This run uses the IHP SG13G2 PDK with a modified .lib file. The gates' delay, capacitance and power values were changed, so the results differ from those of the original IHP SG13G2. The other PDK files (.lef, .gds, wire RC) are unchanged.

<file path="src/rtl/pcm_tdm_pkg.sv">
// Shared types and sizing helpers for the TDM PCM serializer and its receiver.
// PCM_TDM_PARITY_EN adds an even-parity bit after each channel sample.
package pcm_tdm_pkg;

`ifdef PCM_TDM_PARITY_EN
  localparam bit PARITY_EN = 1'b1;
`else
  localparam bit PARITY_EN = 1'b0;
`endif

  // Bits per channel slot on the line.
  function automatic int unsigned slot_w(input int unsigned data_w, input bit parity);
    return parity ? data_w + 1 : data_w;
  endfunction

  // Index width for a counter over n values; never narrower than one bit.
  function automatic int unsigned idx_w(input int unsigned n);
    return (n > 1) ? $clog2(n) : 1;
  endfunction

  typedef enum logic {
    ST_IDLE = 1'b0,
    ST_RUN  = 1'b1
  } state_e;

endpackage

</file>
<file path="src/rtl/pcm_bit_div.sv">
// Serial bit-rate tick generator: one tick every DIV clocks while enabled.
// Shared by the TDM serializer and receiver.
module pcm_bit_div
  import pcm_tdm_pkg::*;
#(
  parameter int unsigned DIV = 1
) (
  input  logic clk,
  input  logic rst_n,
  input  logic i_en,
  input  logic i_clr,
  output logic o_tick_c
);

  localparam int unsigned           CNT_W   = idx_w(DIV);
  localparam logic [CNT_W-1:0]      CNT_MAX = CNT_W'(DIV - 1);

  logic [CNT_W-1:0] r_cnt;

  always_ff @(posedge clk or negedge rst_n) begin
    if (!rst_n) begin
      r_cnt <= '0;
    end else if (i_clr) begin
      r_cnt <= '0;
    end else if (i_en) begin
      r_cnt <= (r_cnt == CNT_MAX) ? '0 : r_cnt + CNT_W'(1);
    end
  end

  assign o_tick_c = i_en && (r_cnt == CNT_MAX);

endmodule

</file>
<file path="src/rtl/pcm_tdm_ser.sv">
// Multi-channel TDM PCM serializer: one-frame holding register, MSB-first shifter,
// frame/slot strobes and underrun fill. PCM_TDM_PARITY_EN appends even parity per slot.
module pcm_tdm_ser
  import pcm_tdm_pkg::*;
#(
  parameter int unsigned DATA_W  = 8,
  parameter int unsigned NUM_CH  = 4,
  parameter int unsigned CLK_DIV = 1
) (
  input  logic                       clk,
  input  logic                       rst_n,
  input  logic                       enable,
  input  logic                       s_valid,
  output logic                       s_ready,
  input  logic [NUM_CH*DATA_W-1:0]   s_data,
  output logic                       ser_out,
  output logic                       bit_en,
  output logic                       frame_sync,
  output logic                       slot_start,
  output logic [idx_w(NUM_CH)-1:0]   ch_idx,
  output logic                       underrun,
  output logic                       busy
);

  localparam int unsigned FRAME_W = NUM_CH * DATA_W;
  localparam int unsigned SLOT_W  = slot_w(DATA_W, PARITY_EN);
  localparam int unsigned CH_W    = idx_w(NUM_CH);
  localparam int unsigned BIT_W   = idx_w(SLOT_W);

  localparam logic [BIT_W-1:0] LAST_BIT = BIT_W'(SLOT_W - 1);
  localparam logic [CH_W-1:0]  LAST_CH  = CH_W'(NUM_CH - 1);

  state_e               r_state, nxt_state;
  logic [FRAME_W-1:0]   r_hold, nxt_hold;
  logic                 r_empty, nxt_empty;
  logic [FRAME_W-1:0]   r_shift, nxt_shift;
  logic [BIT_W-1:0]     r_bit_cnt, nxt_bit_cnt;
  logic [CH_W-1:0]      r_ch_cnt, nxt_ch_cnt;
  logic                 r_ser, nxt_ser;
  logic                 r_bit_en, nxt_bit_en;
  logic                 r_fsync, nxt_fsync;
  logic                 r_slot, nxt_slot;
  logic [CH_W-1:0]      r_ch_idx, nxt_ch_idx;
  logic                 r_under, nxt_under;
  logic                 r_busy, nxt_busy;
`ifdef PCM_TDM_PARITY_EN
  logic                 r_par, nxt_par;
`endif

  logic                 w_run;
  logic                 w_tick;
  logic                 w_take;
  logic                 w_last_bit;
  logic                 w_last_ch;
  logic [FRAME_W-1:0]   w_ord;

  assign w_run      = (r_state == ST_RUN);
  assign w_last_bit = (r_bit_cnt == LAST_BIT);
  assign w_last_ch  = (r_ch_cnt == LAST_CH);

  pcm_bit_div #(
    .DIV      (CLK_DIV)
  ) u_div (
    .clk      (clk),
    .rst_n    (rst_n),
    .i_en     (w_run),
    .i_clr    (!w_run),
    .o_tick_c (w_tick)
  );

  // Reorder the held frame so channel 0 sits at the shifter MSB end.
  always_comb begin
    w_ord = '0;
    for (int unsigned k = 0; k < NUM_CH; k++) begin
      w_ord[(NUM_CH - 1 - k) * DATA_W +: DATA_W] = r_hold[k * DATA_W +: DATA_W];
    end
  end

  always_comb begin
    nxt_state   = r_state;
    nxt_hold    = r_hold;
    nxt_empty   = r_empty;
    nxt_shift   = r_shift;
    nxt_bit_cnt = r_bit_cnt;
    nxt_ch_cnt  = r_ch_cnt;
    nxt_ser     = r_ser;
    nxt_bit_en  = 1'b0;
    nxt_fsync   = 1'b0;
    nxt_slot    = 1'b0;
    nxt_ch_idx  = r_ch_idx;
    nxt_under   = 1'b0;
    nxt_busy    = 1'b0;
    w_take      = 1'b0;
`ifdef PCM_TDM_PARITY_EN
    nxt_par     = r_par;
`endif

    case (r_state)
      ST_IDLE: begin
        nxt_ser    = 1'b0;
        nxt_ch_idx = '0;
        if (enable && !r_empty) begin
          w_take      = 1'b1;
          nxt_state   = ST_RUN;
          nxt_shift   = w_ord;
          nxt_bit_cnt = '0;
          nxt_ch_cnt  = '0;
        end
      end

      ST_RUN: begin
        if (w_tick) begin
          nxt_bit_en = 1'b1;
          nxt_slot   = (r_bit_cnt == '0);
          nxt_fsync  = (r_bit_cnt == '0) && (r_ch_cnt == '0);
          nxt_ch_idx = r_ch_cnt;
`ifdef PCM_TDM_PARITY_EN
          // Last slot position carries the even parity of the sample just sent.
          if (w_last_bit) begin
            nxt_ser = r_par;
          end else begin
            nxt_ser   = r_shift[FRAME_W-1];
            nxt_shift = {r_shift[FRAME_W-2:0], 1'b0};
            nxt_par   = (r_bit_cnt == '0) ? r_shift[FRAME_W-1] : (r_par ^ r_shift[FRAME_W-1]);
          end
`else
          nxt_ser   = r_shift[FRAME_W-1];
          nxt_shift = {r_shift[FRAME_W-2:0], 1'b0};
`endif
          if (w_last_bit) begin
            nxt_bit_cnt = '0;
            nxt_ch_cnt  = w_last_ch ? '0 : r_ch_cnt + CH_W'(1);
          end else begin
            nxt_bit_cnt = r_bit_cnt + BIT_W'(1);
          end

          // Frame boundary: stop, chain the next frame, or fill with silence.
          if (w_last_bit && w_last_ch) begin
            if (!enable) begin
              nxt_state = ST_IDLE;
            end else if (!r_empty) begin
              w_take    = 1'b1;
              nxt_shift = w_ord;
            end else begin
              nxt_shift = '0;
              nxt_under = 1'b1;
            end
          end
        end
      end

      default: nxt_state = ST_IDLE;
    endcase

    if (w_take) begin
      nxt_empty = 1'b1;
    end else if (s_valid && r_empty) begin
      nxt_empty = 1'b0;
      nxt_hold  = s_data;
    end

    nxt_busy = (nxt_state == ST_RUN);
  end

  always_ff @(posedge clk or negedge rst_n) begin
    if (!rst_n) begin
      r_state   <= ST_IDLE;
      r_hold    <= '0;
      r_empty   <= 1'b1;
      r_shift   <= '0;
      r_bit_cnt <= '0;
      r_ch_cnt  <= '0;
      r_ser     <= 1'b0;
      r_bit_en  <= 1'b0;
      r_fsync   <= 1'b0;
      r_slot    <= 1'b0;
      r_ch_idx  <= '0;
      r_under   <= 1'b0;
      r_busy    <= 1'b0;
    end else begin
      r_state   <= nxt_state;
      r_hold    <= nxt_hold;
      r_empty   <= nxt_empty;
      r_shift   <= nxt_shift;
      r_bit_cnt <= nxt_bit_cnt;
      r_ch_cnt  <= nxt_ch_cnt;
      r_ser     <= nxt_ser;
      r_bit_en  <= nxt_bit_en;
      r_fsync   <= nxt_fsync;
      r_slot    <= nxt_slot;
      r_ch_idx  <= nxt_ch_idx;
      r_under   <= nxt_under;
      r_busy    <= nxt_busy;
    end
  end

`ifdef PCM_TDM_PARITY_EN
  always_ff @(posedge clk or negedge rst_n) begin
    if (!rst_n) begin
      r_par <= 1'b0;
    end else begin
      r_par <= nxt_par;
    end
  end
`endif

  assign s_ready    = r_empty;
  assign ser_out    = r_ser;
  assign bit_en     = r_bit_en;
  assign frame_sync = r_fsync;
  assign slot_start = r_slot;
  assign ch_idx     = r_ch_idx;
  assign underrun   = r_under;
  assign busy       = r_busy;

endmodule

</file>
<file path="config.mk">
export PLATFORM = ihp-sg13g2
export DESIGN_NAME = pcm_tdm_ser
export DESIGN_NICKNAME = d
export VERILOG_FILES = /design/src/rtl/pcm_tdm_pkg.sv /design/src/rtl/pcm_bit_div.sv /design/src/rtl/pcm_tdm_ser.sv
export SDC_FILE = /design/constraint.sdc
export NUM_CORES = 1
export LEC_CHECK = 0
export BUFFER_PORTS_ARGS = -buffer_cell sg13g2_buf_2
export CORE_MARGIN = 30
export CORE_UTILIZATION = 50
export DETAILED_ROUTE_END_ITERATION = 7
export GPL_TIMING_DRIVEN = 1
export LIB_FILES = /design/modified/sg13g2_stdcell_typ_1p20V_25C.lib
export PLACE_DENSITY = 0.79
export SETUP_SLACK_MARGIN = 0.05
export SLEW_MARGIN = 30
export SYNTH_ARGS = -nofsm -noshare
export SYNTH_HDL_FRONTEND = slang
export SYNTH_SLANG_ARGS = --single-unit
</file>
<file path="constraint.sdc">
create_clock -name clk -period 1.1 [get_ports clk]
set_clock_uncertainty 0.15 [all_clocks]
set_input_delay 0.33 -clock clk [delete_from_list [all_inputs] [get_ports clk]]
set_output_delay 0.33 -clock clk [all_outputs]
set_load 0.02 [all_outputs]
</file>
<file path="ihp-sg13g2_excerpts/config.mk">
# Excerpt of ihp-sg13g2/config.mk
# A value set with ?= is a default, which the design's own settings replace.
export DONT_USE_CELLS += \
sg13g2_lgcp_1 \
sg13g2_sighold \
sg13g2_slgcp_1 \
sg13g2_dfrbp_2
export MIN_ROUTING_LAYER    ?= Metal2
export MAX_ROUTING_LAYER    ?= Metal5
</file>
<file path="ihp-sg13g2_excerpts/tech.lef">
# Excerpt of ihp-sg13g2/lef/sg13g2_tech.lef
LAYER Metal1
  TYPE ROUTING ;
  DIRECTION HORIZONTAL ;
  PITCH 0.42 ;
  WIDTH 0.16 ;
END Metal1
LAYER Metal2
  TYPE ROUTING ;
  DIRECTION VERTICAL ;
  PITCH 0.48 ;
  WIDTH 0.20 ;
END Metal2
LAYER Metal3
  TYPE ROUTING ;
  DIRECTION HORIZONTAL ;
  PITCH 0.42 ;
  WIDTH 0.20 ;
END Metal3
LAYER Metal4
  TYPE ROUTING ;
  DIRECTION VERTICAL ;
  PITCH 0.48 ;
  WIDTH 0.20 ;
END Metal4
LAYER Metal5
  TYPE ROUTING ;
  DIRECTION HORIZONTAL ;
  PITCH 0.42 ;
  WIDTH 0.20 ;
END Metal5
# Excerpt of ihp-sg13g2/lef/sg13g2_stdcell.lef
SITE CoreSite
  CLASS CORE ;
  SIZE 0.48 BY 3.78 ;
END CoreSite
</file>
<file path="ihp-sg13g2_excerpts/setRC.tcl">
# Excerpt of ihp-sg13g2/setRC.tcl
# kohm/um and pF/um, for estimates until the routed wires are extracted.
set_layer_rc -layer Metal2 -resistance 2.53519E-03 -capacitance 1.69121E-04
set_layer_rc -layer Metal3 -resistance 1.54329E-03 -capacitance 1.82832E-04
set_layer_rc -layer Metal4 -resistance 6.31424E-04 -capacitance 1.66454E-04
set_layer_rc -layer Metal5 -resistance 6.84051E-04 -capacitance 8.57431E-05
set_wire_rc -signal -resistance 2.07259E-03 -capacitance 1.73072E-04
set_wire_rc -clock -resistance 2.48603E-03 -capacitance 1.44812E-04
</file>
<file path="ihp-sg13g2_excerpts/modified/cells.lib">
/* Modified .lib (not the original IHP SG13G2 values) */
/* An excerpt, not the whole library; the values are the modified ones that the flow read. Cells:
   for some kinds of gate, the type with the most total area after synthesis (run 1). It also covers
   part of the worst setup path after synthesis (run 1). Delay tables are given for some arcs of
   that path, cut to the rows and columns near its slews and loads. Further tables are examples,
   with their first few index points only. Everything else is left out. */
/* /design/modified/sg13g2_stdcell_typ_1p20V_25C.lib (modified) */
library (sg13g2_stdcell_typ_1p20V_25C) {
  delay_model : table_lookup;
  capacitive_load_unit (1,pf);
  leakage_power_unit : "1pW";
  time_unit : "1ns";
  voltage_unit : "1V";
  input_threshold_pct_fall : 50;
  input_threshold_pct_rise : 50;
  nom_voltage : 1.2;
  output_threshold_pct_fall : 50;
  output_threshold_pct_rise : 50;
  slew_lower_threshold_pct_fall : 20;
  slew_lower_threshold_pct_rise : 20;
  slew_upper_threshold_pct_fall : 80;
  slew_upper_threshold_pct_rise : 80;
  power_lut_template (POWER_7x7ds1) {
    variable_1 : input_transition_time;
    variable_2 : total_output_net_capacitance;
  }
  lu_table_template (TIMING_DELAY_7x7ds1) {
    variable_1 : input_net_transition;
    variable_2 : total_output_net_capacitance;
  }
  power_lut_template (passive_POWER_7x1ds1) {
    variable_1 : input_transition_time;
  }
  cell (sg13g2_a22oi_1) {
    area : 10.8486;
    cell_leakage_power : 68.0439;
    pin (Y) {
      direction : "output";
      function : "!((A1*A2)+(B1*B2))";
      timing () {
        related_pin : "A1";
        timing_sense : negative_unate;
        timing_type : combinational;
        cell_rise (TIMING_DELAY_7x7ds1) {
          index_1 ("0.0186, 0.0966, 0.174");
          index_2 ("0.001, 0.0234");
          values ( \
            "0.0470455, 0.161429", \
            "0.0713644, 0.190405", \
            "0.0858259, 0.214524" \
          );
        }
      }
    }
    pin (A1) {
      direction : "input";
      capacitance : 0.00341397;
    }
    pin (A2) {
      direction : "input";
      capacitance : 0.00340526;
    }
    pin (B1) {
      direction : "input";
      capacitance : 0.00334166;
    }
    pin (B2) {
      direction : "input";
      capacitance : 0.00331693;
    }
  }
  cell (sg13g2_and2_1) {
    area : 9.072;
    cell_leakage_power : 46.7874;
    pin (X) {
      direction : "output";
      function : "(A*B)";
      timing () {
        related_pin : "A";
        timing_sense : positive_unate;
        timing_type : combinational;
        cell_rise (TIMING_DELAY_7x7ds1) {
          index_1 ("0.0186, 0.0966");
          index_2 ("0.001, 0.0234, 0.039");
          values ( \
            "0.0411044, 0.0837508, 0.110847", \
            "0.0610621, 0.104312, 0.131361" \
          );
        }
      }
    }
    pin (A) {
      direction : "input";
      capacitance : 0.0029748;
    }
    pin (B) {
      direction : "input";
      capacitance : 0.00296726;
    }
  }
  cell (sg13g2_buf_2) {
    area : 9.072;
    pin (X) {
      direction : "output";
      function : "A";
      timing () {
        related_pin : "A";
        timing_sense : positive_unate;
        timing_type : combinational;
        cell_rise (TIMING_DELAY_7x7ds1) {
          index_1 ("0.0186, 0.0966");
          index_2 ("0.001, 0.0468");
          values ( \
            "0.0392478, 0.0883414", \
            "0.0654559, 0.115306" \
          );
        }
      }
    }
    pin (A) {
      direction : "input";
      capacitance : 0.00267165;
    }
  }
  cell (sg13g2_buf_8) {
    area : 23.5872;
    cell_leakage_power : 464.102;
    pin (X) {
      direction : "output";
      function : "A";
    }
    pin (A) {
      direction : "input";
      capacitance : 0.0087371;
    }
  }
  cell (sg13g2_dfrbpq_1) {
    area : 48.9888;
    cell_leakage_power : 183.786;
    pin (Q) {
      direction : "output";
      function : "IQ";
      timing () {
        related_pin : "CLK";
        timing_sense : non_unate;
        timing_type : rising_edge;
        cell_rise (TIMING_DELAY_7x7ds1) {
          index_1 ("0.0186, 0.0966");
          index_2 ("0.001, 0.0234, 0.039");
          values ( \
            "0.0890978, 0.126287, 0.150977", \
            "0.110513, 0.14803, 0.172786" \
          );
        }
      }
    }
    pin (CLK) {
      direction : "input";
      capacitance : 0.00301895;
      internal_power () {
        rise_power (passive_POWER_7x1ds1) {
          index_1 ("0.0186, 0.0966, 0.174");
          values ( \
            "0.00994212, 0.00959445, 0.00961821" \
          );
        }
      }
    }
    pin (D) {
      direction : "input";
      capacitance : 0.00154739;
    }
    pin (RESET_B) {
      direction : "input";
      capacitance : 0.00554446;
    }
    ff (IQ,IQN) {
      clear : "RESET_B'";
      clocked_on : "CLK";
      next_state : "D";
    }
  }
  cell (sg13g2_inv_1) {
    area : 5.4432;
    cell_leakage_power : 35.9118;
    pin (Y) {
      direction : "output";
      function : "!(A)";
      timing () {
        related_pin : "A";
        timing_sense : negative_unate;
        timing_type : combinational;
        cell_rise (TIMING_DELAY_7x7ds1) {
          index_1 ("0.0186, 0.0966, 0.174");
          index_2 ("0.001, 0.0234, 0.039");
          values ( \
            "0.0205647, 0.0848969, 0.128137", \
            "0.0398334, 0.127379, 0.172342", \
            "0.0494593, 0.16103, 0.211237" \
          );
        }
      }
    }
    pin (A) {
      direction : "input";
      capacitance : 0.00249468;
    }
  }
  cell (sg13g2_mux2_1) {
    area : 18.144;
    cell_leakage_power : 103.462;
    pin (X) {
      direction : "output";
      function : "(!S*A0)+(S*A1)";
      timing () {
        related_pin : "A0";
        timing_sense : positive_unate;
        timing_type : combinational;
        cell_rise (TIMING_DELAY_7x7ds1) {
          index_1 ("0.0186, 0.0966, 0.174");
          index_2 ("0.001, 0.0234");
          values ( \
            "0.0458799, 0.0868911", \
            "0.0665036, 0.107708", \
            "0.0805379, 0.122261" \
          );
        }
      }
      internal_power () {
        related_pin : "S";
        rise_power (POWER_7x7ds1) {
          index_1 ("0.0186, 0.0966");
          index_2 ("0.001, 0.0234");
          values ( \
            "0.00753372, 0.00784962", \
            "0.00745791, 0.00775779" \
          );
        }
      }
    }
    pin (A0) {
      direction : "input";
      capacitance : 0.00286397;
    }
    pin (A1) {
      direction : "input";
      capacitance : 0.00297115;
    }
    pin (S) {
      direction : "input";
      capacitance : 0.00520182;
    }
  }
  cell (sg13g2_nand2_1) {
    area : 7.2576;
    cell_leakage_power : 40.6228;
    pin (Y) {
      direction : "output";
      function : "!(A*B)";
      timing () {
        related_pin : "B";
        timing_sense : negative_unate;
        timing_type : combinational;
        cell_rise (TIMING_DELAY_7x7ds1) {
          index_1 ("0.0186, 0.0966");
          index_2 ("0.001, 0.0234, 0.039");
          values ( \
            "0.017741, 0.0604588, 0.0894691", \
            "0.0349985, 0.0894269, 0.119269" \
          );
        }
        cell_fall (TIMING_DELAY_7x7ds1) {
          index_1 ("0.0186, 0.0966");
          index_2 ("0.001, 0.0234");
          values ( \
            "0.0234908, 0.0858773", \
            "0.0399952, 0.11059" \
          );
        }
      }
      internal_power () {
        related_pin : "B";
        rise_power (POWER_7x7ds1) {
          index_1 ("0.0186, 0.0966");
          index_2 ("0.001, 0.0234");
          values ( \
            "0.00186061, 0.00200133", \
            "0.0017151, 0.00187149" \
          );
        }
      }
    }
    pin (A) {
      direction : "input";
      capacitance : 0.00305909;
    }
    pin (B) {
      direction : "input";
      capacitance : 0.00315681;
    }
  }
  cell (sg13g2_nand4_1) {
    area : 10.8864;
    pin (Y) {
      direction : "output";
      function : "!(A*B*C*D)";
      timing () {
        related_pin : "C";
        timing_sense : negative_unate;
        timing_type : combinational;
        cell_fall (TIMING_DELAY_7x7ds1) {
          index_1 ("0.0186, 0.0966");
          index_2 ("0.001, 0.0234, 0.039");
          values ( \
            "0.0530571, 0.172266, 0.254346", \
            "0.0702428, 0.192358, 0.274717" \
          );
        }
      }
    }
    pin (A) {
      direction : "input";
      capacitance : 0.00304329;
    }
    pin (B) {
      direction : "input";
      capacitance : 0.00319096;
    }
    pin (C) {
      direction : "input";
      capacitance : 0.00321081;
    }
    pin (D) {
      direction : "input";
      capacitance : 0.0031793;
    }
  }
  cell (sg13g2_nor3_1) {
    area : 9.072;
    cell_leakage_power : 45.6404;
    pin (Y) {
      direction : "output";
      function : "!(A+B+C)";
      timing () {
        related_pin : "A";
        timing_sense : negative_unate;
        timing_type : combinational;
        cell_rise (TIMING_DELAY_7x7ds1) {
          index_1 ("0.0186, 0.0966");
          index_2 ("0.001, 0.0234, 0.039");
          values ( \
            "0.048363, 0.173629, 0.259649", \
            "0.0644742, 0.19088, 0.27717" \
          );
        }
      }
    }
    pin (A) {
      direction : "input";
      capacitance : 0.0033723;
    }
    pin (B) {
      direction : "input";
      capacitance : 0.00338493;
    }
    pin (C) {
      direction : "input";
      capacitance : 0.00324661;
    }
  }
  cell (sg13g2_o21ai_1) {
    area : 9.072;
    cell_leakage_power : 58.2544;
    pin (Y) {
      direction : "output";
      function : "!((A1+A2)*B1)";
      timing () {
        related_pin : "A1";
        timing_sense : negative_unate;
        timing_type : combinational;
        cell_rise (TIMING_DELAY_7x7ds1) {
          index_1 ("0.0186, 0.0966, 0.174");
          index_2 ("0.001, 0.0234");
          values ( \
            "0.0648363, 0.216918", \
            "0.0924879, 0.248351", \
            "0.110467, 0.275252" \
          );
        }
      }
    }
    pin (A1) {
      direction : "input";
      capacitance : 0.00323669;
    }
    pin (A2) {
      direction : "input";
      capacitance : 0.00320698;
    }
    pin (B1) {
      direction : "input";
      capacitance : 0.00308124;
    }
  }
  cell (sg13g2_xnor2_1) {
    area : 14.5152;
    cell_leakage_power : 120.756;
    pin (Y) {
      direction : "output";
      function : "!(A^B)";
      timing () {
        related_pin : "A";
        timing_sense : non_unate;
        timing_type : combinational;
        cell_rise (TIMING_DELAY_7x7ds1) {
          index_1 ("0.0186, 0.0966, 0.174");
          index_2 ("0.001, 0.0234");
          values ( \
            "0.0386212, 0.132355", \
            "0.0581758, 0.155194", \
            "0.0703235, 0.174921" \
          );
        }
      }
    }
    pin (A) {
      direction : "input";
      capacitance : 0.0062964;
    }
    pin (B) {
      direction : "input";
      capacitance : 0.00569891;
    }
  }
}
</file>
# results with the modified .lib
# [After elaboration in Yosys (flattened, before gate mapping)]
# Cells that the tools add are included.
[op_classes] n_bitwise=3 add_sub_neg=3 eq_ne=5 n_reduce_logical=12 mux=44
[op_table] operator="$mux W32" n=5
[op_table] operator="$pmux W32 S2" n=1
[op_table] operator="$mux W1" n=24
[op_table] operator="$mux W2" n=5
[op_table] operator="$mux W3" n=3
[op_table] operator="$pmux W2 S2" n=2
[op_table] operator="$pmux W1 S2" n=3
[op_table] operator="$pmux W3 S2" n=1
[op_table] operator="$logic_and A1 B1 Y1" n=5
[op_table] operator="$ne A2 B1 Y1 const B" n=2
[op_table] operator="$reduce_and A2 Y1" n=2
[op_table] operator="$add A3 B1 Y3 const B" n=1
[op_table] operator="$eq A3 B3 Y1 const B" n=1
[op_table] operator="$logic_not A3 Y1" n=1
[op_table] operator="$not A1 Y1" n=3
[op_table] operator="$reduce_and A3 Y1" n=1
[op_table] operator="$add A2 B1 Y2 const B" n=1
[op_table] operator="$eq A2 B2 Y1 const B" n=1
[op_table] operator="$logic_not A2 Y1" n=1
[op_table] operator="$ne A2 B2 Y1 const B" n=1
[op_table] operator="$reduce_bool A2 Y1" n=1
[op_table] operator="$add A1 B1 Y1 const B" n=1
[op_table] operator="$logic_not A1 Y1" n=1
[word_totals] ff_bits=79 out_inout_bits=9 elab_cells=80 in_bits=36

# [Logic depth before layout (Yosys ltp)]
# Gate-level depths: netlist (run 1).
[depth] depth_word=7 depth_mapped=7 mapped_depth_nobuf=4

# [Modules after synthesis]
# From an unflattened synthesis (run 1), not the netlist that was laid out.
[hier_totals] hier_cells=277 hier_area_um2=6173.2
[modules_own_cells] module="pcm_tdm_ser" seq_area_each_um2=3821.1 instances=1 cells_each=276 area_each_um2=6166.0
[modules_own_cells] module="pcm_bit_div" seq_area_each_um2=0.0 instances=1 cells_each=1 area_each_um2=7.3

# [Worst setup path before layout (run 1)]
# Ideal clock, no wire load.
[synth_path] path_kind="input-to-reg" startpoint="input enable" endpoint="register r_shift[10]" setup_ns=0.065 required_time_ns=0.885 cell_stages=6 arrival_time_ns=0.683 slack_ns=0.202 cell_sequence="nand4_1 o21ai_1 buf_2 buf_8 nand2_1 nand2_1"
[synth_via] elab_chain_cells=4
[synth_rtl] item="start, declared" line_no="pcm_tdm_ser.sv:12" text="input logic enable,"
[synth_rtl] item="$mux W32" line_no="pcm_tdm_ser.sv:139" text="if (!enable) begin"
[synth_rtl] item="$mux W32" line_no="pcm_tdm_ser.sv:138" text="if (w_last_bit && w_last_ch) begin"
[synth_rtl] item="$mux W32" line_no="pcm_tdm_ser.sv:112" text="if (w_tick) begin"
[synth_rtl] item="$pmux W32 S2" line_no="pcm_tdm_ser.sv:98" text="case (r_state)"
[synth_rtl] item="end signal, assigned" line_no="pcm_tdm_ser.sv:184" text="r_shift <= nxt_shift;"
[synth_rtl] item="end, declared" line_no="pcm_tdm_ser.sv:36" text="logic [FRAME_W-1:0] r_shift, nxt_shift;"
# Parallel ways exist; a longest one is shown, timed or not. The select of a mux whose other input is x is not followed.
# A chain may end at the register's enable or synchronous reset.

# [Worst setup path after layout (run 1)]
[layout_path] startpoint="register r_empty, in the netlist s_ready" endpoint="output s_ready"
[layout_lines] item="start, declared" line_no="pcm_tdm_ser.sv:35" text="logic r_empty, nxt_empty;"
[layout_lines] item="start signal, assigned" line_no="pcm_tdm_ser.sv:183" text="r_empty <= nxt_empty;"
[layout_lines] item="end, declared" line_no="pcm_tdm_ser.sv:14" text="output logic s_ready,"
# No word-level cell between the ends.

# [Use of the excerpt's cells after synthesis (run 1)]
[synth_cell_usage] lib_cell="dfrbpq_1" n=78 total_area_um2=3821.1
[synth_cell_usage] lib_cell="mux2_1" n=32 total_area_um2=580.6
[synth_cell_usage] lib_cell="nand2_1" n=64 total_area_um2=464.5
[synth_cell_usage] lib_cell="a22oi_1" n=34 total_area_um2=368.9
[synth_cell_usage] lib_cell="buf_8" n=6 total_area_um2=141.5
[synth_cell_usage] lib_cell="buf_2" n=7 total_area_um2=63.5
[synth_cell_usage] lib_cell="and2_1" n=5 total_area_um2=45.4
[synth_cell_usage] lib_cell="inv_1" n=7 total_area_um2=38.1
[synth_cell_usage] lib_cell="o21ai_1" n=3 total_area_um2=27.2
[synth_cell_usage] lib_cell="nand4_1" n=2 total_area_um2=21.8
[synth_cell_usage] lib_cell="nor3_1" n=2 total_area_um2=18.1
[synth_cell_usage] lib_cell="xnor2_1" n=1 total_area_um2=14.5
[synth_cell_usage] lib_cell="types not in the excerpt (13)" n=21 total_area_um2=237.7
[synth_cell_usage] lib_cell="total" n=262 total_area_um2=5842.9

# [Slew, load and delay along the worst setup path after synthesis (run 1)]
# Ideal clock, no wire load.
[synth_path_start] path_kind="input-to-reg" input_arrival_ns=0.3300
[synth_path_arcs] lib_cell="nand4_1" pins="C to Y" edge_in_out="rise to fall" input_transition_ns=0.0000 fanout=1 load_cap_pF=0.0032 cell_delay_ns=0.0603
[synth_path_arcs] lib_cell="o21ai_1" pins="A1 to Y" edge_in_out="fall to rise" input_transition_ns=0.0514 fanout=1 load_cap_pF=0.0027 cell_delay_ns=0.0882
[synth_path_arcs] lib_cell="buf_2" pins="A to X" edge_in_out="rise to rise" input_transition_ns=0.0643 fanout=6 load_cap_pF=0.0367 cell_delay_ns=0.0932
[synth_path_arcs] lib_cell="buf_8" pins="A to X" edge_in_out="rise to rise" input_transition_ns=0.0596 fanout=10 load_cap_pF=0.0328 cell_delay_ns=0.0618
[synth_path_arcs] lib_cell="nand2_1" pins="B to Y" edge_in_out="rise to fall" input_transition_ns=0.0220 fanout=1 load_cap_pF=0.0030 cell_delay_ns=0.0299
[synth_path_arcs] lib_cell="nand2_1" pins="B to Y" edge_in_out="fall to rise" input_transition_ns=0.0204 fanout=1 load_cap_pF=0.0015 cell_delay_ns=0.0192
[synth_path_end] arrival_time_ns=0.6827 required_time_ns=0.8850 slack_ns=0.2023

# results with the modified .lib
==> results.txt, run 1 <==
----------------------------------------------------
[Final layout]
  Ratio of cells with drive above 1 in the final layout ... 24.1%
  Count of antenna diodes in the layout ... 0
  Post-layout nets ... 381
  Non-filler cells in the finished layout ... 345
  Area Overhead vs Synth ... 15.2%

[Pwr]
  Register share of total power ... 66.2%
  Static Leak ... 205 nW
  Switching Power ... 0.00167 W
  Total Power Consumption ... 0.00797 W
  Worst IR Drop VDD ... 12200 uV
  Sw frac ... 20.9%
  Clock group share of total power ... 20.5%
  Proportion of power drawn by combinational gates ... between 10% and 20%
  Cell area power density ... around 1200 nW/um2
  Cell-internal power ... 0.00630 W

[Global route]
  Antenna violations before repair ... 0
  Vias in the first global route ... about 2300
  Overall routing resource usage ... roughly 4.7%
  Grt total ovfl ... 0
  Global-route wire length before repair ... 14600 um
  Largest net degree at the start of global routing ... 17

[Floorplanning]
  Starting Density ... about half
  Die area ... around 28000 um2
  Core box area ... 11400 um2
  Total number of tap cells ... 0
  Die X-Extent ... 168 um
  Floorplan row count ... 28
  I/O pin count ... 45
  Floorplan die height ... 168 um

[Logic synthesis]
  Count of yosys warnings during synthesis ... 1
  Count of state elements after synthesis ... 78
  Leading area contributor after synthesis ... sg13g2_dfrbpq_1
  Dominant cells by area after synthesis ... sg13g2_dfrbpq_1 65%, sg13g2_mux2_1 9.9%, sg13g2_nand2_1 7.9%
  Most numerous cell types in the synthesized netlist ... 78 x sg13g2_dfrbpq_1, 64 x sg13g2_nand2_1, 34 x sg13g2_a22oi_1
  Area fraction of the dominant cell type after synthesis ... 65.4%
  Number of distinct library cell variants in the gate-level netlist after synthesis ... 25
  Netlist Area Pre-Place ... 5840 um2
  Sequential-to-total area share from yosys stat ... 65.4%
  Dominant synthesized flop cell ... sg13g2_dfrbpq_1
  Most frequent cell after synthesis ... sg13g2_dfrbpq_1
  Number of instances in the synthesized netlist ... about 260
  Synth Net Count ... between 200 and 300
  Mean post-synth cell area ... 22.3 um2

[Detailed routing]
  Routed via count divided by cell count ... 6.16
  Wirelength, routed ... 9230 um
  Remaining number of nets flagged by the antenna check after routing ... 0
  Number of vias in the routed layout ... 2124
  Drt initial violations ... 110
  DRC ... 0
  Routed wire per std cell ... 26.8 um
  Total iterations of the first detailed-routing run ... 4

[Clocking]
  Total clock buffers created by CTS ... 17
  CTS tree ... done
  Clock root buffer ... sg13g2_buf_4
  Later-pin clock latency in the skew report ... 0.22 ns
  Maximum level of the CTS H-tree ... 4
  Clock transition at the registers of the reported paths ... 0.02 ns
  Number of clock sinks seen by CTS ... just under 80
  Post-cts repair resize count ... 0
  Post-CTS setup buffer count ... 0
  Maximum count of clock buffers along a single path ... 2
  Hold buffer count at cts ... 0

[Setup path]
  Reg-to-reg endpoint ... r_shift[9]
  Critical path, cell by cell ... inv_1, buf_2
  Crit Path Category ... flop to primary output
  R2r worst-path depth ... 5
  Type of element capturing the critical path ... primary output
  Origin of the critical flop-to-flop path ... r_bit_cnt[1]
  Req. time, crit path ... 0.62 ns
  Top Family by Delay on Critical Path ... buffers and inverters
  Setup slack of the worst register-to-register path ... 0.22 ns
  Number of cells on the critical path ... 2
  Max Fanout on Critical Path ... 5
  Max stage delay on crit path ... 0.13 ns
  Element type at the critical path start ... flop
  Worst path bufs/invs ... 2
  Crit. Startpoint ... s_ready
  Arr. time, crit path ... about 0.5 ns
  Slowest stage cell, crit path ... sg13g2_dfrbpq_1
  Last element of the critical path ... s_ready

[STA]
  Worst Hold Margin ... around 0.0083 ns
  Setup repair after global routing missed its margin ... no
  Number of max-fanout violations in the final report ... 1
  Final critical-path share of the clock period ... approximately nine tenths
  Fmax ... 1020 MHz
  Setup TNS Final ... 0 ns
  Max-Slew Margin vs Limit ... 93.0%
  Final min period ... 0.981 ns
  Final Hold Vio Count ... 0
  Final Max Tran Viols ... 0
  Slack of the critical path ... around 0.12 ns
  # setup viols final ... 0
  Slew at the pin closest to its max-slew limit ... 0.177 ns

[Place]
  Half-perimeter wire length after detailed placement ... 6990 um
  Placed Cells incl. Taps ... 326
  Post-placement setup slack ... 0.0354 ns
  Final weighted congestion of routability-driven global placement ... 0.492
  Port buffer count ... 44

[Hold path]
  Instance count along the most critical hold path ... 1
  Hold Path Class ... flop to flop

[Run]
  Number of maximum-capacitance violations ... 0

[Run status]
  Failing checks ... fanout limit
  Result of the run ... finished with violations

----------------------------------------------------
[cell type report]
class,count,area [um2]
flip-flops and latches,78,3820
multi-input cells,160,1730
clock buffers,19,410
fillers,570,4640
repair buffers,81,737
inverters,7,38.1
[kinds of logic (layout without fill, tap and decap cells)]
logic type	after synthesis	after routing	share of synthesized area [%]
AND/OR/NAND/NOR	84	84	11.4
flip-flops	78	78	65.4
buffers and inverters	24	107	5.03
XOR/XNOR	2	2	0.497
AO/OA/AOI/OAI	42	42	7.74
multiplexers	32	32	9.94
[cells in the final DEF (no fill, tap or decap), drive strengths merged]
cell type / synthesis / routed
a21oi: 4 / 4
nor2b: 1 / 1
nor3: 2 / 2
a221oi: 1 / 1
nand4: 2 / 2
nand2: 64 / 64
xnor2: 1 / 1
nand3b: 2 / 2
nor2: 2 / 2
and4: 2 / 2
inv: 7 / 7
buf: 17 / 100
mux2: 32 / 32
a22oi: 34 / 34
xor2: 1 / 1
nand2b: 2 / 2
o21ai: 3 / 3
dfrbpq: 78 / 78
and2: 5 / 5
nand3: 2 / 2
[state kept, by name, indices dropped and copies added, names as in the netlist]
signal      count
slot_start      1
r_ch_cnt        2
underrun        1
busy            1
bit_en          1
r_shift        32
frame_sync      1
ch_idx          2
r_hold         32
s_ready         1
r_bit_cnt       3
ser_out         1
[power by group through the flow]
stage          sequential (W)  combinational (W)  clock, W
6_report              0.00528            0.00106   0.00164
5_1_grt               0.00537            0.00118   0.00177
4_1_cts               0.00529            0.00106   0.00167
3_5_place_dp          0.00530            0.00104         0
3_3_place_gp          0.00528            0.00100         0
2_1_floorplan         0.00518           0.000808         0
[routing by layer]
metal	routed length [um]	part of all wire, %	vias up	global-route usage (%)
Metal4	120	1.3	0	0
Metal3	3940	43	27	7.20
Metal2	5170	56	953	11.9
Metal1	-	-	1144	-
Metal5	0	0	-	0
[how the worst min path moves through the flow]
stage	from	end
after detailed placement	r_shift[31]	ser_out
after global placement	r_shift[31]	ser_out
after CTS	r_shift[31]	ser_out
final	r_shift[31]	ser_out
after global routing	r_shift[31]	ser_out
after floorplan	r_shift[31]	ser_out
[stage by stage]
stage | cell area, um2 | util (%)
2_1_floorplan | 5840 | -
3_3_place_gp | 6330 | 55.6
3_5_place_dp | 6330 | 55.6
4_1_cts | 6740 | 59.2
5_1_grt | 6740 | 59.2
6_report | 6740 | 59.2
Note: power is estimated with default switching activity, not from simulation.
==> inputs of run 2 (changes only) <==
--- a/config.mk
+++ b/config.mk
@@ -12,6 +12,7 @@
 export GPL_TIMING_DRIVEN = 1
 export LIB_FILES = /design/modified/sg13g2_stdcell_typ_1p20V_25C.lib
 export PLACE_DENSITY = 0.79
+export RECOVER_POWER = 50
 export SETUP_SLACK_MARGIN = 0.05
 export SLEW_MARGIN = 30
 export SYNTH_ARGS = -nofsm -noshare
# results with the modified .lib
==> results.txt, run 2 (synthesis results as in run 1) <==
----------------------------------------------------
[Run status]
  Result of the run ... finished with violations
  Failing checks ... fanout limit

[STA]
  Setup repair after global routing missed its margin ... no
  Worst Hold Margin ... between 0.009 and 0.01 ns
  Max-Slew Margin vs Limit ... 93.0%
  Final critical-path share of the clock period ... between 80% and 90%
  Final min period ... 0.980 ns
  Final Max Tran Viols ... 0
  # setup viols final ... 0
  Fmax ... 1020 MHz
  Setup TNS Final ... 0 ns
  Final Hold Vio Count ... 0
  Slew at the pin closest to its max-slew limit ... 0.176 ns
  Number of max-fanout violations in the final report ... 1

[Setup path]
  Origin of the critical flop-to-flop path ... r_ch_cnt[0]
  Arr. time, crit path ... 0.50 ns
  Req. time, crit path ... ~0.62 ns
  Number of cells on the critical path ... 2
  Max Fanout on Critical Path ... 5
  R2r worst-path depth ... 5
  Crit Path Category ... flop to primary output
  Crit. Startpoint ... s_ready
  Critical path, cell by cell ... inv_1, buf_2
  Top Family by Delay on Critical Path ... buffers and inverters
  Element type at the critical path start ... flop
  Type of element capturing the critical path ... primary output
  Worst path bufs/invs ... 2
  Slowest stage cell, crit path ... sg13g2_dfrbpq_1
  Max stage delay on crit path ... approximately 0.13 ns

[Place]
  Half-perimeter wire length after detailed placement ... 6990 um
  Final weighted congestion of routability-driven global placement ... 0.492
  Port buffer count ... 44

[Hold path]
  Instance count along the most critical hold path ... 1
  Worst min-delay path startpoint ... r_shift[31]
  Hold Path Class ... flop to flop

[Pwr]
  Clock group share of total power ... 20.6%
  Static Leak ... ~200 nW
  Worst IR Drop VDD ... 12100 uV
  Cell area power density ... 1190 nW/um2
  Switching Power ... 0.00167 W
  Sw frac ... roughly a fifth
  Cell-internal power ... between 0.006 and 0.007 W
  Proportion of power drawn by combinational gates ... 13.1%
  Register share of total power ... approximately 66%

[Clocking]
  Maximum level of the CTS H-tree ... 4
  Clock root buffer ... sg13g2_buf_4
  Hold buffer count at cts ... 0
  CTS tree ... done
  Post-cts repair resize count ... 0
  Maximum count of clock buffers along a single path ... 2
  Total clock buffers created by CTS ... 17
  Post-CTS setup buffer count ... 0
  Number of clock sinks seen by CTS ... 78
  Clock transition at the registers of the reported paths ... 0.02 ns
  Later-pin clock latency in the skew report ... 0.22 ns

[Floorplanning]
  Core box area ... 11400 um2
  Floorplan die height ... 168 um
  Floorplan row count ... 28
  Starting Density ... 51.4%
  Total number of tap cells ... 0
  Die area ... 28300 um2
  Die X-Extent ... 168 um
  I/O pin count ... 45

[Final layout]
  Layout Utilization ... 58.8%
  Count of antenna diodes in the layout ... 0
  Ratio of cells with drive above 1 in the final layout ... 20.6%
  Post-layout nets ... 381
  Area Overhead vs Synth ... 14.4%
  Commonest non-fill, non-tap cell in the layout ... sg13g2_dfrbpq_1
  Commonest non-fill, non-tap cells in the layout ... 78 x sg13g2_dfrbpq_1, 64 x sg13g2_nand2_1, 50 x sg13g2_buf_2, 34 x sg13g2_a22oi_1, 32 x sg13g2_mux2_1
  Registers with the most flip-flops ... r_hold: 32 flops, r_shift: 32 flops, r_bit_cnt: 3 flops

[Detailed routing]
  Number of vias in the routed layout ... 2137
  Routed via count divided by cell count ... 6.19
  Remaining number of nets flagged by the antenna check after routing ... 0
  Routed wire per std cell ... 26.7 um
  Wirelength, routed ... 9220 um
  Drt initial violations ... 116
  DRC ... 0
  Total iterations of the first detailed-routing run ... 4

[Global route]
  Largest net degree at the start of global routing ... 17
  Global-route wire length before repair ... 14600 um
  Overall routing resource usage ... 4.65%
  Vias in the first global route ... 2266
  Antenna violations before repair ... 0
  Grt total ovfl ... 0

[Run]
  Number of maximum-capacitance violations ... 0

----------------------------------------------------
-- run 2: power by group through the flow --
stage          Combinational (W)  Sequential, W  Clock, W
2_1_floorplan           0.000808        0.00518         0
6_report                 0.00104        0.00528   0.00164
3_5_place_dp             0.00104        0.00530         0
4_1_cts                  0.00106        0.00529   0.00167
3_3_place_gp             0.00100        0.00528         0
5_1_grt                  0.00117        0.00537   0.00177
-- run 2: final cells by class --
type | instances | area, um2
multi-input combinational | 160 | 1730
timing repair buffer | 81 | 689
inverter | 7 | 38.1
fill | 575 | 4690
sequential | 78 | 3820
clock buffer | 19 | 410
-- run 2: worst paths after layout --
check | endpoint | slack, ns
min in group asynchronous | r_shift[16] | 0.14
worst min-delay path | ser_out | 0.01
worst max-delay path | s_ready | 0.12
worst max register to register | r_shift[9] | 0.23
max in group asynchronous | r_hold[21] | 0.28
worst min register to register | ser_out | 0.01
-- run 2: stage by stage --
stage	area, um2	power [W]	instances	worst slack (ns)
floorplan	5840	0.00599	262	0.202
global placement	6330	0.00628	326	0.0397
detailed placement	6330	0.00634	326	0.0354
CTS	6740	0.00802	345	0.0997
global route	6690	0.00831	345	0.0506
finish	6690	0.00796	345	0.120
-- run 2: metal layers --
metal   global-route usage [%]  share of wire, %  routed length (um)  vias to the layer above
Metal3                    7.20                43                3930                       28
Metal1                       -                 -                   -                     1144
Metal4                       0               1.1                 105                        0
Metal5                       0                 0                   0                        -
Metal2                    11.9                56                5180                      965
==> inputs of run 3 (changes only) <==
--- a/config.mk
+++ b/config.mk
@@ -13,6 +13,7 @@
 export LIB_FILES = /design/modified/sg13g2_stdcell_typ_1p20V_25C.lib
 export PLACE_DENSITY = 0.79
 export RECOVER_POWER = 50
+export REMOVE_ABC_BUFFERS = 1
 export SETUP_SLACK_MARGIN = 0.05
 export SLEW_MARGIN = 30
 export SYNTH_ARGS = -nofsm -noshare
# results with the modified .lib
==> results.txt, run 3 (synthesis results as in run 1) <==
----------------------------------------------------
[Detailed routing]
  Drt initial violations ... 103
  DRC ... 0
  Remaining number of nets flagged by the antenna check after routing ... 0
  Routed wire per std cell ... 25.6 um
  Routed via count divided by cell count ... 5.98
  Wirelength, routed ... between 8000 and 9000 um
  Number of vias in the routed layout ... between 2000 and 2500
  Total iterations of the first detailed-routing run ... 4

[Place]
  Final weighted congestion of routability-driven global placement ... between 0.5 and 0.6
  Half-perimeter wire length after detailed placement ... 6920 um
  Post-placement setup slack ... 0.0467 ns
  Cell area reported after detailed placement ... 6330 um2
  Port buffer count ... 44

[Floorplanning]
  Floorplan row count ... 28
  Core box area ... between 10000 and 15000 um2
  Starting Density ... 51.4%
  Die X-Extent ... around 170 um
  Floorplan die height ... 168 um
  Total number of tap cells ... 0
  Die area ... 28300 um2
  I/O pin count ... 45

[Pwr]
  Register share of total power ... 66.4%
  Sw frac ... 20.7%
  Clock group share of total power ... about a fifth
  Proportion of power drawn by combinational gates ... 12.9%
  Worst IR Drop VDD ... a little over 7000 uV
  Total Power Consumption ... 0.00793 W
  Switching Power ... between 0.0015 and 0.002 W
  Cell area power density ... approximately 1200 nW/um2
  Static Leak ... 204 nW
  Cell-internal power ... 0.00629 W

[STA]
  Max-Slew Margin vs Limit ... 93.1%
  Worst Hold Margin ... 0.00731 ns
  Setup repair after global routing missed its margin ... no
  Final Max Tran Viols ... 0
  Final critical-path share of the clock period ... 90.5%
  Fmax ... approximately 1000 MHz
  Number of max-fanout violations in the final report ... 1
  # setup viols final ... 0
  Final Hold Vio Count ... 0
  Slew at the pin closest to its max-slew limit ... 0.172 ns
  Slack of the critical path ... 0.104 ns
  Final min period ... 0.996 ns

[Global route]
  Antenna violations before repair ... 0
  Grt total ovfl ... 0
  Largest net degree at the start of global routing ... 17
  Overall routing resource usage ... under 10%
  Global-route wire length before repair ... 14000 um
  Vias in the first global route ... ~2200

[Setup path]
  Max stage delay on crit path ... 0.10 ns
  Element type at the critical path start ... flop
  Critical path, cell by cell ... buf_1, buf_2
  Setup slack of the worst register-to-register path ... between 0.2 and 0.25 ns
  Max Fanout on Critical Path ... 8
  Arr. time, crit path ... 0.52 ns
  Slowest stage cell, crit path ... sg13g2_dfrbpq_1
  Crit Path Category ... flop to primary output
  Reg-to-reg endpoint ... r_shift[16]
  Type of element capturing the critical path ... primary output
  Origin of the critical flop-to-flop path ... r_bit_cnt[1]
  R2r worst-path depth ... 5
  Req. time, crit path ... 0.62 ns

[Hold path]
  Instance count along the most critical hold path ... 1
  Terminating pin of the worst hold path ... ser_out
  Hold Path Class ... flop to flop
  Worst min-delay path startpoint ... r_shift[31]

[Final layout]
  Ratio of cells with drive above 1 in the final layout ... 21.8%
  Area Overhead vs Synth ... 15.1%
  Post-layout instance area ... 6720 um2
  Commonest non-fill, non-tap cells in the layout ... 78 x sg13g2_dfrbpq_1, 64 x sg13g2_nand2_1, 54 x sg13g2_buf_2, 34 x sg13g2_a22oi_1, 32 x sg13g2_mux2_1
  Post-layout nets ... 384
  Fill count ... 583
  Count of antenna diodes in the layout ... 0
  Layout Utilization ... 59.1%
  Commonest non-fill, non-tap cell in the layout ... sg13g2_dfrbpq_1
  Registers with the most flip-flops ... r_hold: 32 flops, r_shift: 32 flops, r_bit_cnt: 3 flops

[Run status]
  Result of the run ... finished with violations
  Failing checks ... fanout limit

[Run]
  Number of maximum-capacitance violations ... 0

[Clocking]
  Later-pin clock latency in the skew report ... 0.23 ns
  Number of clock sinks seen by CTS ... 78
  Post-cts repair resize count ... 0
  Clock transition at the registers of the reported paths ... 0.02 ns
  CTS tree ... done
  Maximum count of clock buffers along a single path ... 2
  Post-CTS setup buffer count ... 0
  Clock root buffer ... sg13g2_buf_4
  Maximum level of the CTS H-tree ... 4
  Total clock buffers created by CTS ... 17
  Hold buffer count at cts ... 0

----------------------------------------------------
[run 3: cell count changes in the layout (fill, tap and decap cells not counted), sizes merged]
cell / delta
buf: +3
[run 3: per-stage QoR]
step / setup TNS (ns) / cells
5_1_grt: 0 / 348
4_1_cts: 0 / 348
3_5_place_dp: 0 / 329
2_1_floorplan: -25.75 / 245
6_report: 0 / 348
3_3_place_gp: 0 / 329
[run 3: final cells by class]
type | count | area, um2 | share of cell area [%]
flip-flops and latches | 78 | 3820 | 56.8
multi-input cells | 160 | 1730 | 25.7
repair buffers | 84 | 726 | 10.8
clock buffers | 19 | 410 | 6.10
inverters | 7 | 38.1 | 0.567
[run 3: critical path, delay by kind of cell (launching register included)]
| kind | cells | cell delay (ns) |
|---|---|---|
| buf+inv | 2 | 0.19 |
| flops | 1 | 0.10 |
[run 3: power groups by stage]
| stage | registers [W] | clock network (W) | logic [W] |
|---|---|---|---|
| floorplan | 0.00521 | 0 | 0.000676 |
| global placement | 0.00528 | 0 | 0.000988 |
| finish | 0.00527 | 0.00164 | 0.00103 |
| CTS | 0.00528 | 0.00168 | 0.00104 |
| detailed placement | 0.00530 | 0 | 0.00103 |
| global route | 0.00535 | 0.00178 | 0.00115 |
[run 3: worst max-delay path by stage]
| stage | start | end | slack [ns] | depth (start not counted) |
|---|---|---|---|---|
| 6_report | busy | busy | 0.10 | 2 |
| 5_1_grt | busy | busy | 0.05 | 2 |
| 4_1_cts | busy | busy | 0.09 | 2 |
| 3_5_place_dp | enable | r_shift[11] | 0.05 | 6 |
| 3_3_place_gp | s_valid | r_hold[1] | 0.07 | 6 |
| 2_1_floorplan | enable | r_shift[0] | -0.50 | 4 |
[run 3: layer usage]
layer	wire [um]	GRT usage (%)	vias up	share of wire, %
Metal3	3970	7.15	33	45
Metal5	0	0	-	0
Metal1	-	-	1142	-
Metal2	4780	10.8	905	54
Metal4	147	0.0473	0	1.7
